--- src/rtl/avmm_pkg.sv ---
// Shared definitions for the Avalon-MM command master: FSM state encoding
// and the data word returned when a transaction is abandoned.
package avmm_pkg;

   typedef enum logic [1:0] {
      ST_IDLE,
      ST_BUS,
      ST_RDWAIT,
      ST_RSP
   } avmm_state_e;

   localparam logic [31:0] TIMEOUT_PATTERN = 32'hdeadbeef;

endpackage

--- src/rtl/avmm_cmd_master.sv ---
// Turns one streamed command at a time into a single Avalon-MM read or write,
// then returns one response word (read data, zero, or a timeout marker).
module avmm_cmd_master
   import avmm_pkg::*;
#(
   parameter int ADDR_W       = 9,
   parameter int READ_LATENCY = 1,
   parameter int TIMEOUT      = 255
) (
   input  logic              csi_clk_clk,
   input  logic              rsi_reset_reset_n,
   input  logic              asi_cmd_valid,
   output logic              asi_cmd_ready,
   input  logic              asi_cmd_write,
   input  logic [ADDR_W-1:0] asi_cmd_address,
   input  logic [31:0]       asi_cmd_writedata,
   output logic [ADDR_W-1:0] avm_ctrl_address,
   output logic              avm_ctrl_read,
   output logic              avm_ctrl_write,
   output logic [31:0]       avm_ctrl_writedata,
   input  logic [31:0]       avm_ctrl_readdata,
   input  logic              avm_ctrl_waitrequest,
   output logic              aso_rsp_valid,
   input  logic              aso_rsp_ready,
   output logic [31:0]       aso_rsp_data,
   output logic              aso_rsp_error,
   output logic [15:0]       coe_timeout_count
);

   // A timeout fires on the TIMEOUT-th stalled edge, so compare against TIMEOUT-1
   // before the counter is bumped.
   localparam logic [15:0] STALL_LIMIT = 16'(TIMEOUT - 1);
   localparam logic [2:0]  LAT_LIMIT   = 3'(READ_LATENCY);

   avmm_state_e state;
   logic [15:0] stall_cnt;
   logic [2:0]  lat_cnt;

   // Single registered FSM; the strobes themselves remember read vs write while in BUS.
   always_ff @(posedge csi_clk_clk or negedge rsi_reset_reset_n) begin
      if (!rsi_reset_reset_n) begin
         state              <= ST_IDLE;
         asi_cmd_ready      <= 1'b0;
         avm_ctrl_address   <= '0;
         avm_ctrl_read      <= 1'b0;
         avm_ctrl_write     <= 1'b0;
         avm_ctrl_writedata <= '0;
         aso_rsp_valid      <= 1'b0;
         aso_rsp_data       <= '0;
         aso_rsp_error      <= 1'b0;
         coe_timeout_count  <= '0;
         stall_cnt          <= '0;
         lat_cnt            <= '0;
      end else begin
         case (state)
            ST_IDLE: begin
               if (asi_cmd_valid && asi_cmd_ready) begin
                  avm_ctrl_address   <= asi_cmd_address;
                  avm_ctrl_writedata <= asi_cmd_writedata;
                  avm_ctrl_read      <= !asi_cmd_write;
                  avm_ctrl_write     <= asi_cmd_write;
                  asi_cmd_ready      <= 1'b0;
                  stall_cnt          <= '0;
                  state              <= ST_BUS;
               end else begin
                  asi_cmd_ready <= 1'b1;
               end
            end
            ST_BUS: begin
               if (!avm_ctrl_waitrequest) begin
                  avm_ctrl_read  <= 1'b0;
                  avm_ctrl_write <= 1'b0;
                  if (avm_ctrl_read) begin
                     lat_cnt <= 3'd1;
                     state   <= ST_RDWAIT;
                  end else begin
                     aso_rsp_data  <= '0;
                     aso_rsp_error <= 1'b0;
                     aso_rsp_valid <= 1'b1;
                     state         <= ST_RSP;
                  end
               end else if (stall_cnt == STALL_LIMIT) begin
                  avm_ctrl_read  <= 1'b0;
                  avm_ctrl_write <= 1'b0;
                  aso_rsp_data   <= TIMEOUT_PATTERN;
                  aso_rsp_error  <= 1'b1;
                  aso_rsp_valid  <= 1'b1;
                  if (coe_timeout_count != 16'hffff) begin
                     coe_timeout_count <= coe_timeout_count + 16'd1;
                  end
                  state <= ST_RSP;
               end else begin
                  stall_cnt <= stall_cnt + 16'd1;
               end
            end
            ST_RDWAIT: begin
               if (lat_cnt == LAT_LIMIT) begin
                  aso_rsp_data  <= avm_ctrl_readdata;
                  aso_rsp_error <= 1'b0;
                  aso_rsp_valid <= 1'b1;
                  state         <= ST_RSP;
               end else begin
                  lat_cnt <= lat_cnt + 3'd1;
               end
            end
            ST_RSP: begin
               if (aso_rsp_ready) begin
                  aso_rsp_valid <= 1'b0;
                  asi_cmd_ready <= 1'b1;
                  state         <= ST_IDLE;
               end
            end
            default: begin
               state <= ST_IDLE;
            end
         endcase
      end
   end

endmodule

--- config.mk ---
export PLATFORM = ihp-sg13g2
export DESIGN_NAME = avmm_cmd_master
export DESIGN_NICKNAME = d
export VERILOG_FILES = /design/src/rtl/avmm_pkg.sv /design/src/rtl/avmm_cmd_master.sv
export SDC_FILE = /design/constraint.sdc
export NUM_CORES = 1
export LEC_CHECK = 0
export BUFFER_PORTS_ARGS = -buffer_cell sg13g2_buf_2
export CAP_MARGIN = 40
export CORE_MARGIN = 25
export CORE_UTILIZATION = 47
export DETAILED_ROUTE_END_ITERATION = 12
export PLACE_DENSITY = 0.81
export RECOVER_POWER = 100
export SYNTH_ARGS = -nofsm -noshare
export SYNTH_HDL_FRONTEND = slang
export SYNTH_SLANG_ARGS = --single-unit
--- constraint.sdc ---
create_clock -name csi_clk_clk -period 1.19 [get_ports csi_clk_clk]
set_clock_uncertainty 0.05 [all_clocks]
set_input_delay 0.238 -clock csi_clk_clk [delete_from_list [all_inputs] [get_ports csi_clk_clk]]
set_output_delay 0.238 -clock csi_clk_clk [all_outputs]
set_load 0.005 [all_outputs]
# Yosys cells after proc, flatten, opt, wreduce, memory -nomap -nowiden
# Cells that the tools add are included.
# op_classes
n_reduce_logical	16
eq_ne	16
addsub	3
n_mux	39
# op_table
operator	n
32-bit 2-to-1 mux	4
32-bit one-hot mux with 2 select lines	1
16-bit 2-to-1 mux	3
16-bit by 1-bit adder with 16-bit output (second input constant)	2
16-bit one-hot mux with 2 select lines	1
4-bit AND reduction	5
16-bit by 8-bit == test with 1-bit output (second input constant)	1
16-bit inequality test (second input constant)	1
2-bit inequality test (second input constant)	8
1-bit 2-to-1 mux	15
2-bit 2-to-1 mux	5
3-bit 2-to-1 mux	3
1-bit one-hot mux with 2 select lines	4
2-bit one-hot mux with 4 select lines	1
3-bit inequality test (second input constant)	2
3-bit one-hot mux with 2 select lines	1
2-bit nonzero test	3
5-bit AND reduction	1
2-bit == test (second input constant)	2
2-bit AND reduction	2
3-bit by 1-bit adder with 3-bit output (second input constant)	1
3-bit by 1-bit == test with 1-bit output (second input constant)	1
1-bit one-hot mux with 3 select lines	1
3-bit AND reduction	1
other kinds (5)	5
# totals
reg_bits	115

# Longest topological paths before layout
# Gate-level depths: netlist of the first run.
# depth
ltp_word	4
mapped_depth	8

# Least setup slack after synthesis of the first run
# Ideal clock, no wire load.
# synth_timing
kind	register to register
from	register stall_cnt[0]
to	register coe_timeout_count[3]
stages_incl_launch_ff	6
t_required_ns	1.017
arrival_time_ns	1.030
synth_period_minus_slack_ns	1.203
setup_ns	0.123
path_slack_ns	-0.013
cell_sequence	dfrbpq_1 > nor4_2 > nand4_1 > nor4_2 > nand4_1 > xnor2_1
# synth_via
elab_chain_len	2
# synth_lines
item	line_no	source
start, declared	avmm_cmd_master.sv:36	logic [15:0] stall_cnt;
start signal, assigned	avmm_cmd_master.sv:93	stall_cnt <= stall_cnt + 16'd1;
16-bit by 8-bit == test with 1-bit output	avmm_cmd_master.sv:82	end else if (stall_cnt == STALL_LIMIT) begin
4-bit AND reduction (no source line)	--	
end signal, assigned	avmm_cmd_master.sv:89	coe_timeout_count <= coe_timeout_count + 16'd1;
end, declared	avmm_cmd_master.sv:27	output logic [15:0] coe_timeout_count
# Every way passes these cells.
# A chain may end at the register's enable or synchronous reset.

# Worst setup path after layout of the first run
# layout_timing
from	register stall_cnt[0]
to	register coe_timeout_count[12]
# The elaborated chain is that of the path after synthesis.

==> summary.txt, run 1 <==
Placement
  – Placement Setup Slack: -0.1333 ns
  – Number of port buffers: 172
  – GP Congestion: 0.5904
  – Detailed-placement wirelength estimate: about 17 mm

Global route
  – Largest net degree at the start of global routing: 17
  – Number of global-route vias before repair: 4955
  – Initial antenna violation count: 0
  – Gr usage total: 9.096%
  – Global-route wire length before repair: 36.98 mm
  – Total congestion overflow: 0

Drt
  – Post-Route WL: 27.69 mm
  – DRC: 0
  – Drt wl/cell: between 30 and 40 um
  – Via density: 6.259
  – DRT iter0 DRCs: about 420
  – DRT Pass-1 Iters: 4
  – Antenna viol nets, final: 0
  – Vias: about 5200

Die
  – Row count: 36
  – Initial Util: 48.87%
  – Die area: around 36000 um2
  – Io pins: approximately 170
  – Die Span X: ~190 um
  – Core area: 19010 um2
  – Tap cells: 0
  – Die H: 190.6 um

Pwr
  – Cell leakage power: 0.4465 uW
  – Peak VDD IR: 15810 uV
  – Design Power: 17060 uW
  – Pwr/cell area: 1218 nW/um2

Synthesis
  – Main synth FF type: dfrbpq_1
  – Synthesis-stage register bit count: 115
  – Yosys top cell area share: 60.65%
  – Post-synthesis cell count: 462
  – Synthesized area: 9290 um2
  – Cell taking the most area after synthesis: dfrbpq_1
  – Sequential area share after synthesis: 60.65%
  – Post-synth net total: 541
  – Ranking of synthesized cells by area: dfrbpq_1 61%, mux2_1 8.6%, o21ai_1 5.0%
  – Distinct cells, synth: 31
  – Ys Warns: 1
  – Syn avg cell area: 20.11 um2

Timing
  – Setup ws final: -0.2492 ns
  – Sum Neg Setup Slack: -12.08 ns
  – RSZ-0062 raised after global routing: true
  – Max-fanout violation count: 1
  – Max Freq: approximately 690 MHz
  – Count of final hold-check violations: 0
  – Max Slew Vio Count: 0
  – Rel. slew slack: a little under nine tenths
  – Tightest Pin Transition: ~0.35 ns
  – Fin crit period: approximately 1.4 ns
  – # setup viols final: 98
  – Final period util: 120.9%

Critical path
  – CP Capture Point: coe_timeout_count[12]
  – CP required: roughly 1.4 ns
  – WP depth: 8
  – FF-to-FF path depth: 8
  – Top cell family by delay on the critical path: simple AND/OR/NAND/NOR gates
  – Worst setup path start: stall_cnt[0]
  – Startpoint types: register
  – WP data arrival: about 1.6 ns
  – Reg-to-Reg End: coe_timeout_count[12]
  – Worst reg2reg startpoint: stall_cnt[0]
  – CP dominant cell by count: nor4_2
  – Buffers plus inverters on the worst setup path: 3
  – Crit-path cells: nor4_2 -> buf_2 -> buf_1 -> nor2b_2 -> nand4_1 -> buf_4 -> nor4_2 -> xor2_1
  – R2r setup slk: -0.25 ns
  – CP max stage delay: 0.18 ns
  – CP Max Fanout: 8
  – Crit end category: register
  – CP Class: register to register
  – CP max-delay cell: dfrbpq_2

Clock tree
  – CTS Buf Count: 49
  – Clk buf depth: 3
  – Clk slew on worst S/H paths: around 0.03 ns
  – Clock root cell: buf_8
  – CTS tree: built
  – Clk sink count: between 100 and 150
  – CTS HTree Levels: 5
  – Latest clock arrival within the worst-skew pair: 0.37 ns

Layout
  – # diodes: 0
  – Layout cell share with drive strength beyond 1: around a quarter
  – Area delta synth->final: 50.76%
  – Post-layout net count: between 900 and 1000

Worst hold path
  – HP Class: input port to register

Job
  – Max_cap viols: 0

Run status
  – Outcome: finished with violations
  – Failing checks: fanout limit, setup timing
## cells in the mapped netlist, drive strengths merged, types with 3 or more instances
library cell	number
a21oi	32
and2	4
and3	3
and4	7
buf	25
dfrbpq	115
inv	43
mux2	44
nand2	25
nand2b	4
nand3	16
nand3b	6
nand4	12
nor2	21
nor2b	7
nor3	9
nor4	5
o21ai	51
or3	5
xnor2	8
xor2	13
## layout by cell type (no fill, tap or decap), types with 3 or more instances in the layout
| master | n |
|---|---|
| nor3_1 | 5 |
| nand2_2 | 4 |
| o21ai_1 | 51 |
| nand3_1 | 16 |
| and4_1 | 7 |
| or3_1 | 5 |
| a21oi_1 | 30 |
| nor4_2 | 4 |
| buf_2 | 107 |
| dfrbpq_2 | 3 |
| buf_16 | 18 |
| nand2b_1 | 4 |
| xor2_1 | 13 |
| nor2_2 | 4 |
| inv_1 | 56 |
| and2_1 | 4 |
| dlygate4sd3_1 | 41 |
| nor2_1 | 17 |
| nand2_1 | 21 |
| dfrbpq_1 | 112 |
| nand3b_1 | 6 |
| buf_4 | 6 |
| buf_8 | 46 |
| buf_1 | 167 |
| nor2b_1 | 4 |
| nand4_1 | 12 |
| nor3_2 | 4 |
| xnor2_1 | 8 |
| nor2b_2 | 3 |
| mux2_1 | 44 |
## cell type report
type                            count  area [um2]
Sequential cell                   115        5639
Clock inverter                     13       70.76
Fill cell                         789        5002
Clock buffer                       49        1504
Inverter                           43       234.1
Multi-Input combinational cell    279        3221
Timing Repair Buffer              336        3337
## worst reg2reg max path, delay by kind of cell (launching register included)
family	cells	stage delay (ns)
AND/OR/NAND/NOR	4	0.56
flip-flops	1	0.18
buffers and inverters	3	0.32
XOR/XNOR	1	0.18
## sequential cells by signal (all words and copies together) (netlist names)
| register | cells |
|---|---|
| avm_ctrl_write | 1 |
| avm_ctrl_writedata | 32 |
| aso_rsp_data | 32 |
| aso_rsp_error | 1 |
| avm_ctrl_read | 1 |
| asi_cmd_ready | 1 |
| state | 2 |
| stall_cnt | 16 |
| coe_timeout_count | 16 |
| aso_rsp_valid | 1 |
| lat_cnt | 3 |
| avm_ctrl_address | 9 |
## timing repair
item / CTS / global route
setup buffers: 11 / 17
hold endpoints to repair: 8 / 33
hold buffers: 8 / 33
endpoints found under the setup margin: 50 / 70
pin swaps: 15 / 26
gates resized for setup: 24 / 33
## logic make-up (layout without fill, tap and decap cells)
| group | after synthesis | count (layout) | synth area share (%) |
|---|---|---|---|
| flip-flops | 115 | 115 | 60.65 |
| AO/OA/AOI/OAI | 87 | 87 | 8.613 |
| AND/OR/NAND/NOR | 127 | 127 | 13.44 |
| XOR/XNOR | 21 | 21 | 3.281 |
| buffers and inverters | 68 | 441 | 5.430 |
| multiplexers | 44 | 44 | 8.594 |
## metrics by stage
step	cell area [um2]	util [%]	hold slack, ns	cells
after CTS	13460	70.82	0.001768	789
after global placement	11550	60.75	0.2364	708
after global routing	14010	73.68	-0.02761	835
final	14010	73.68	0.02172	835
after detailed placement	11550	60.75	0.2365	708
after floorplan	9290	-	0.2267	462
## report_power, final
| part | switching [uW] | total (uW) | internal [uW] |
|---|---|---|---|
| combinational | 1880 | 3900 | 2020 |
| sequential | 469 | 7520 | 7050 |
| clock | 1630 | 5640 | 4010 |
| total | 3980 | 17100 | 13100 |
## worst min-delay path by stage
| stage | endpoint | startpoint | cells past startpoint |
|---|---|---|---|
| 3_3_place_gp | aso_rsp_data[16] | aso_rsp_data[16] | 2 |
| 2_1_floorplan | coe_timeout_count[3] | coe_timeout_count[3] | 1 |
| 4_1_cts | aso_rsp_data[22] | avm_ctrl_readdata[22] | 3 |
| 6_report | aso_rsp_data[30] | avm_ctrl_readdata[30] | 3 |
| 5_1_grt | aso_rsp_data[26] | avm_ctrl_readdata[26] | 3 |
| 3_5_place_dp | asi_cmd_ready | asi_cmd_ready | 2 |
## routing by layer
layer | part of all wire (%) | routed length (um) | GRT usage [%] | vias to the layer above
Metal3 | 37 | 10310 | 12.39 | 266
Metal4 | 7.2 | 2003 | 0.9692 | 6
Metal2 | 55 | 15350 | 24.52 | 2537
Metal5 | 0.072 | 20 | 0 | -
Metal1 | - | - | - | 2417
(Power assumes the default switching activity.)
==> run 2, diff against run 1 <==
--- a/config.mk
+++ b/config.mk
@@ -8,9 +8,9 @@
 export BUFFER_PORTS_ARGS = -buffer_cell sg13g2_buf_2
 export CAP_MARGIN = 40
 export CORE_MARGIN = 25
-export CORE_UTILIZATION = 47
+export CORE_UTILIZATION = 35
 export DETAILED_ROUTE_END_ITERATION = 12
-export PLACE_DENSITY = 0.81
+export PLACE_DENSITY = 0.64
 export RECOVER_POWER = 100
 export SYNTH_ARGS = -nofsm -noshare
 export SYNTH_HDL_FRONTEND = slang
==> run 2 against run 1 <==
  * The flow still finishes with violations (fanout limit, setup timing)
  * Register-to-register slack improved by 0.11 ns
  * Count of clock-buffer cells in the layout did not move
  * Combinational power fell by 4%
  * Worst setup slack improved by 0.11 ns
  * Sequential cell count did not move
==> summary.txt, run 2 (same netlist as run 1, synthesis figures left out) <==
Die
  – Die H: 212.9 um (was 190.6 um)
  – Die area: 45330 um2 (was 36320 um2)
  – Io pins: 173 (unchanged)
  – Die Span X: 212.9 um (was 190.6 um)
  – Row count: 42 (was 36)
  – Initial Util: 36.07% (was 48.87%)
  – Tap cells: 0 (unchanged)
  – Core area: 25760 um2 (was 19010 um2)

Critical path
  – CP Class: register to register (unchanged)
  – CP Max Fanout: 4 (was 8)
  – CP required: 1.37 ns (was 1.36 ns)
  – WP data arrival: 1.51 ns (was 1.61 ns)
  – Crit end category: register (unchanged)
  – Startpoint types: register (unchanged)

Layout
  – Top flop regs: aso_rsp_data: 32 flops, avm_ctrl_writedata: 32 flops (unchanged)
  – Layout cell share with drive strength beyond 1: 26.79% (was 24.31%)
  – Commonest cells after routing, fill and taps aside: 172 x buf_1, 112 x dfrbpq_1, 107 x buf_2 (was 167 x buf_1, 112 x dfrbpq_1, 107 x buf_2)
  – Area delta synth->final: 55.43% (was 50.76%)
  – Most common cell after layout, fill and taps aside: buf_1 (unchanged)
  – # diodes: 0 (unchanged)
  – Final Core Density: 56.06% (was 73.68%)
  – Post-layout net count: 919 (was 903)
  – Cell area after layout: 14440 um2 (was 14010 um2)

Clock tree
  – Clk slew on worst S/H paths: 0.02 ns (was 0.03 ns)
  – CTS tree: built (unchanged)
  – Clock root cell: buf_8 (unchanged)
  – Latest clock arrival within the worst-skew pair: 0.36 ns (was 0.37 ns)
  – Clk sink count: 115 (unchanged)
  – CTS Buf Count: 49 (unchanged)
  – Clk buf depth: 3 (unchanged)
  – CTS HTree Levels: 5 (unchanged)

Placement
  – GP Congestion: 0.5691 (was 0.5904)
  – Detailed-placement wirelength estimate: 17.72 mm (was 17.38 mm)
  – Placement Setup Slack: -0.1452 ns (was -0.1333 ns)
  – Number of port buffers: 172 (unchanged)
  – Placement Cell Area: 11700 um2 (was 11550 um2)

Drt
  – Metal2 WL: 13.75 mm (was 15.35 mm)
  – Post-Route WL: 24.24 mm (was 27.69 mm)
  – Drt wl/cell: 28.48 um (was 33.16 um)
  – DRT Pass-1 Iters: 4 (unchanged)
  – Antenna viol nets, final: 0 (unchanged)
  – DRC: 0 (unchanged)
  – Metal3 routed WL: 9.824 mm (was 10.31 mm)
  – Vias: 4768 (was 5226)
  – DR WL Metal4: 659 um (was 2.003 mm)
  – DRT iter0 DRCs: 207 (was 422)
  – Via density: 5.603 (was 6.259)

Pwr
  – Int Pwr: 13070 uW (was 13080 uW)
  – Sw Share: 22.12% (was 23.33%)
  – Sw power: 3714 uW (was 3981 uW)
  – Pwr/cell area: 1163 nW/um2 (was 1218 nW/um2)
  – Combinational power share: 22.3% (was 22.9%)
  – Flop pwr share: 44.7% (was 44.1%)
  – Peak VDD IR: 22830 uV (was 15810 uV)
  – Cell leakage power: 0.8424 uW (was 0.4465 uW)
  – Clock share of power: 33.0% (was 33.1%)

Global route
  – Global-route wire length before repair: 34.57 mm (was 36.98 mm)
  – Number of global-route vias before repair: 4909 (was 4955)
  – Largest net degree at the start of global routing: 17 (unchanged)
  – Gr usage total: 6.725% (was 9.096%)
  – Initial antenna violation count: 0 (unchanged)
  – Total congestion overflow: 0 (unchanged)

Timing
  – Max-fanout violation count: 1 (unchanged)
  – Rel. slew slack: 89.92% (was 86.21%)
  – Max Freq: 753.7 MHz (was 694.8 MHz)
  – Fin crit period: 1.327 ns (was 1.439 ns)
  – Count of final hold-check violations: 0 (unchanged)
  – # setup viols final: 63 (was 98)
  – Sum Neg Setup Slack: -2.739 ns (was -12.08 ns)
  – RSZ-0062 raised after global routing: true (unchanged)
  – Tightest Pin Transition: 0.2526 ns (was 0.3458 ns)
  – Max Slew Vio Count: 0 (unchanged)
  – Setup ws final: -0.1367 ns (was -0.2492 ns)
  – Final period util: 111.5% (was 120.9%)

Worst hold path
  – HP Class: input port to register (unchanged)

Run status
  – Outcome: finished with violations (unchanged)
  – Failing checks: fanout limit, setup timing (unchanged)

Job
  – Max_cap viols: 0 (unchanged)
==> run 2: cell count changes in the layout (fill, tap and decap cells not counted), moves of 5 or more <==
| cell | change |
|---|---|
| buf_8 | +6 |
| dlygate4sd3_1 | +6 |
| buf_1 | +5 |
| a21oi_2 | +22 |
| a21oi_1 | -22 |
==> run 2: routing by layer <==
metal   part of all wire [%]  track usage (%)  up-vias
Metal1                     -                -     2447
Metal2                    57            17.23     2223
Metal3                    41            10.26       98
Metal4                   2.7           0.1842        0
Metal5                     0                0        -
==> run 2: what timing repair did <==
action                                  4_1_cts  5_1_grt
hold buffers                                 25       22
endpoints found under the setup margin       48      100
gates resized for setup                      51       21
setup buffers                                14        9
pin swaps                                    11       25
endpoints found under the hold margin        25       22
==> run 2: power groups by stage <==
stage | Clock, uW | Combinational [uW] | Sequential, uW
floorplan | 0 | 1680 | 7480
global placement | 0 | 3550 | 7480
detailed placement | 0 | 3600 | 7520
CTS | 5590 | 3820 | 7500
global route | 5800 | 4110 | 7600
finish | 5540 | 3750 | 7500
==> run 2: per-stage QoR <==
stage / hold WS, ns / power, uW / cells
floorplan: 0.2267 / 9159 / 462
finish: 0.02095 / 16790 / 851
global route: -0.0006119 / 17510 / 851
global placement: 0.2355 / 11030 / 717
detailed placement: 0.2389 / 11130 / 719
CTS: 0.00005915 / 16900 / 820
==> run 2: area by class of cell <==
type                    count  area [um2]
clock buffers              49        1504
fillers                  1340       11320
flip-flops and latches    115        5639
multi-input cells         279        3362
repair buffers            352        3629
clock inverters            13       70.76
inverters                  43       234.1
==> run 2: final timing paths <==
| path | from | to | slack [ns] | cells past startpoint |
|---|---|---|---|---|
| worst max-delay path | stall_cnt[15] | coe_timeout_count[12] | -0.14 | 7 |
| worst min-delay path | avm_ctrl_readdata[27] | aso_rsp_data[27] | 0.02 | 3 |
| worst max register to register | stall_cnt[15] | coe_timeout_count[12] | -0.14 | 7 |
| worst min register to register | aso_rsp_data[11] | aso_rsp_data[11] | 0.24 | 2 |
| max in group asynchronous | rsi_reset_reset_n | avm_ctrl_writedata[2] | 0.26 | 4 |
| min in group asynchronous | rsi_reset_reset_n | coe_timeout_count[9] | 0.12 | 1 |
==> run 2: critical path: stages (launching register included) <==
cell	delay (ns)
dfrbpq_2	0.19
nor4_2	0.22
nor2b_2	0.17
nand4_1	0.09
buf_2	0.12
buf_8	0.08
nor4_2	0.14
xor2_1	0.15
==> run 3, diff against run 2 <==
--- a/config.mk
+++ b/config.mk
@@ -7,10 +7,10 @@
 export LEC_CHECK = 0
 export BUFFER_PORTS_ARGS = -buffer_cell sg13g2_buf_2
 export CAP_MARGIN = 40
-export CORE_MARGIN = 25
-export CORE_UTILIZATION = 35
+export CORE_MARGIN = 30
+export CORE_UTILIZATION = 47
 export DETAILED_ROUTE_END_ITERATION = 12
-export PLACE_DENSITY = 0.64
+export PLACE_DENSITY = 0.81
 export RECOVER_POWER = 100
 export SYNTH_ARGS = -nofsm -noshare
 export SYNTH_HDL_FRONTEND = slang
==> run 3 against run 2 <==
  * The flow still finishes with violations (fanout limit, setup timing)
  * Utilization grew 14 points
  * Total power shrank 0.88%
  * Worst setup slack got worse by 0.0023 ns
  * Count of clock-buffer cells in the layout stayed put
  * Critical path type unchanged
  * Critical endpoint is now aso_rsp_data[23]
==> summary.txt, run 3 (same netlist as run 1, synthesis figures left out) <==
Run status
  – Outcome: finished with violations (unchanged)
  – Failing checks: fanout limit, setup timing (unchanged)

Pwr
  – Flop pwr share: 45.1% (was 44.7%)
  – Peak VDD IR: 11040 uV (was 22830 uV)
  – Cell leakage power: 0.5013 uW (was 0.8424 uW)
  – Int Pwr: 12910 uW (was 13070 uW)
  – Sw power: 3723 uW (was 3714 uW)
  – Combinational power share: 21.5% (was 22.3%)
  – Sw Share: 22.38% (was 22.12%)
  – Pwr/cell area: 1220 nW/um2 (was 1163 nW/um2)
  – Clock share of power: 33.4% (was 33.0%)

Timing
  – Fin crit period: 1.329 ns (was 1.327 ns)
  – Final period util: 111.7% (was 111.5%)
  – RSZ-0062 raised after global routing: true (unchanged)
  – Max Freq: 752.5 MHz (was 753.7 MHz)
  – # setup viols final: 91 (was 63)
  – Setup ws final: -0.1390 ns (was -0.1367 ns)
  – Sum Neg Setup Slack: -5.678 ns (was -2.739 ns)
  – Max-fanout violation count: 1 (unchanged)
  – Max Slew Vio Count: 0 (unchanged)
  – Hold_ws: 0.02532 ns (was 0.02095 ns)
  – Rel. slew slack: 89.44% (was 89.92%)
  – Count of final hold-check violations: 0 (unchanged)
  – Tightest Pin Transition: 0.2648 ns (was 0.2526 ns)

Global route
  – Global-route wire length before repair: 35.21 mm (was 34.57 mm)
  – Total congestion overflow: 0 (unchanged)
  – Number of global-route vias before repair: 4710 (was 4909)
  – Largest net degree at the start of global routing: 17 (unchanged)
  – Initial antenna violation count: 0 (unchanged)
  – Gr usage total: 7.881% (was 6.725%)

Critical path
  – Startpoint types: register (unchanged)
  – Top cell family by delay on the critical path: simple AND/OR/NAND/NOR gates (unchanged)
  – Crit end category: register (unchanged)
  – Crit-path cells: nor4_2 -> nand4_1 -> nor3_1 -> buf_4 -> buf_8 -> a21oi_1 -> o21ai_1 (was nor4_2 -> nor2b_2 -> nand4_1 -> buf_2 -> buf_8 -> nor4_2 -> xor2_1)
  – Worst reg2reg startpoint: stall_cnt[14] (was stall_cnt[15])
  – Buffers plus inverters on the worst setup path: 2 (unchanged)
  – Reg-to-Reg End: aso_rsp_data[23] (was coe_timeout_count[12])
  – FF-to-FF path depth: 7 (unchanged)
  – R2r setup slk: -0.14 ns (about the same)
  – CP Class: register to register (unchanged)
  – WP data arrival: 1.49 ns (was 1.51 ns)
  – CP max-delay cell: nor4_2 (unchanged)
  – CP required: 1.36 ns (was 1.37 ns)
  – CP max stage delay: 0.21 ns (was 0.22 ns)
  – CP Max Fanout: 8 (was 4)

Drt
  – Post-Route WL: 24.90 mm (was 24.24 mm)
  – DRT iter0 DRCs: 291 (was 207)
  – Via density: 5.928 (was 5.603)
  – DRT Pass-1 Iters: 4 (unchanged)
  – Drt wl/cell: 30.89 um (was 28.48 um)
  – Antenna viol nets, final: 0 (unchanged)
  – DRC: 0 (unchanged)
  – Vias: 4778 (was 4768)

Die
  – Row count: 37 (was 42)
  – Die area: 40240 um2 (was 45330 um2)
  – Core area: 19600 um2 (was 25760 um2)
  – Die Span X: 200.6 um (was 212.9 um)
  – Initial Util: 47.39% (was 36.07%)
  – Tap cells: 0 (unchanged)
  – Io pins: 173 (unchanged)
  – Die H: 200.6 um (was 212.9 um)

Layout
  – Top flop regs: aso_rsp_data: 32 flops, avm_ctrl_writedata: 32 flops (unchanged)
  – Post-layout net count: 874 (was 919)
  – Most common cell after layout, fill and taps aside: buf_1 (unchanged)
  – Post-Layout Cell Count: 806 (was 851)
  – Commonest cells after routing, fill and taps aside: 179 x buf_1, 113 x dfrbpq_1, 88 x buf_2 (was 172 x buf_1, 112 x dfrbpq_1, 107 x buf_2)
  – Area delta synth->final: 46.82% (was 55.43%)
  – # diodes: 0 (unchanged)
  – Fill cells: 855 (was 1340)
  – Layout cell share with drive strength beyond 1: 22.21% (was 26.79%)

Clock tree
  – Clk slew on worst S/H paths: 0.02 ns (about the same)
  – Clk buf depth: 3 (unchanged)
  – Clock root cell: buf_8 (unchanged)
  – Clk sink count: 115 (unchanged)
  – CTS HTree Levels: 5 (unchanged)
  – CTS tree: built (unchanged)
  – CTS Buf Count: 49 (unchanged)
  – Latest clock arrival within the worst-skew pair: 0.36 ns (about the same)

Placement
  – Detailed-placement wirelength estimate: 18.00 mm (was 17.72 mm)
  – GP Congestion: 0.5582 (was 0.5691)
  – Number of port buffers: 172 (unchanged)
  – Placed cells: 708 (was 719)

Worst hold path
  – HP Class: input port to register (unchanged)
  – Worst Hold Launch: asi_cmd_writedata[12] (was avm_ctrl_readdata[27])
  – Hold endpoint: avm_ctrl_writedata[12] (was aso_rsp_data[27])
  – Hold path cells: 2 (was 3)

Job
  – Max_cap viols: 0 (unchanged)
==> run 3: cell types whose count changed in the layout (fill, tap and decap cells not counted), sizes merged <==
cell	before	now
buf	353	333
dlygate4sd3	47	23
dlygate4sd2	1	0
==> run 3: worst reg2reg max path: stages, from the launching register on <==
cell and delay, ns:
dfrbpq_2 0.18, nor4_2 0.21, nand4_1 0.18, nor3_1 0.17, buf_4 0.19, buf_8 0.10, a21oi_1 0.05, o21ai_1 0.06
==> run 3: what timing repair did <==
item                       CTS  global route
hold buffers                 8            15
hold endpoints to repair     8            15
gates resized for setup     10            23
setup endpoints to repair   47            64
gates cloned                 0             0
pin swaps                   10            20
setup buffers               14             6
==> run 3: cell type report <==
| type | count | area, um2 | share of cell area, % |
|---|---|---|---|
| Sequential cell | 115 | 5637 | 41.33 |
| Multi-Input combinational cell | 279 | 3237 | 23.73 |
| Timing Repair Buffer | 307 | 2956 | 21.67 |
| Inverter | 43 | 234.1 | 1.716 |
| Clock inverter | 13 | 70.76 | 0.5188 |
| Clock buffer | 49 | 1504 | 11.03 |
==> run 3: worst max path at each step <==
stage / startpoint / end / cells after the start
floorplan: stall_cnt[6] / coe_timeout_count[14] / 8
global placement: avm_ctrl_waitrequest / coe_timeout_count[3] / 6
detailed placement: stall_cnt[0] / aso_rsp_data[23] / 7
CTS: stall_cnt[0] / coe_timeout_count[2] / 7
global route: stall_cnt[14] / aso_rsp_data[23] / 7
finish: stall_cnt[14] / aso_rsp_data[23] / 7
==> run 3: power by group through the flow <==
stage                     Combinational [uW]  Clock [uW]  Sequential [uW]
final                                   3570        5560             7510
after global routing                    3890        5790             7600
after global placement                  3470           0             7490
after detailed placement                3570           0             7530
after floorplan                         1680           0             7480
after CTS                               3750        5580             7510
==> run 3: stage by stage <==
stage	area [um2]	total power, uW	worst slack (ns)	utilization, %
after floorplan	9290	9159	0.0009143	-
after global placement	11640	10950	-0.05840	59.39
after detailed placement	11640	11090	-0.1134	59.39
after CTS	13520	16830	-0.06089	68.97
after global routing	13640	17290	-0.2237	69.58
final	13640	16640	-0.1390	69.58
==> run 3: layer usage <==
layer	GRT usage (%)	up-vias	routed length (um)
Metal2	21.95	2263	14630
Metal4	0.1890	2	880
Metal3	10.68	159	9379
Metal1	-	2354	-
Metal5	0	-	7
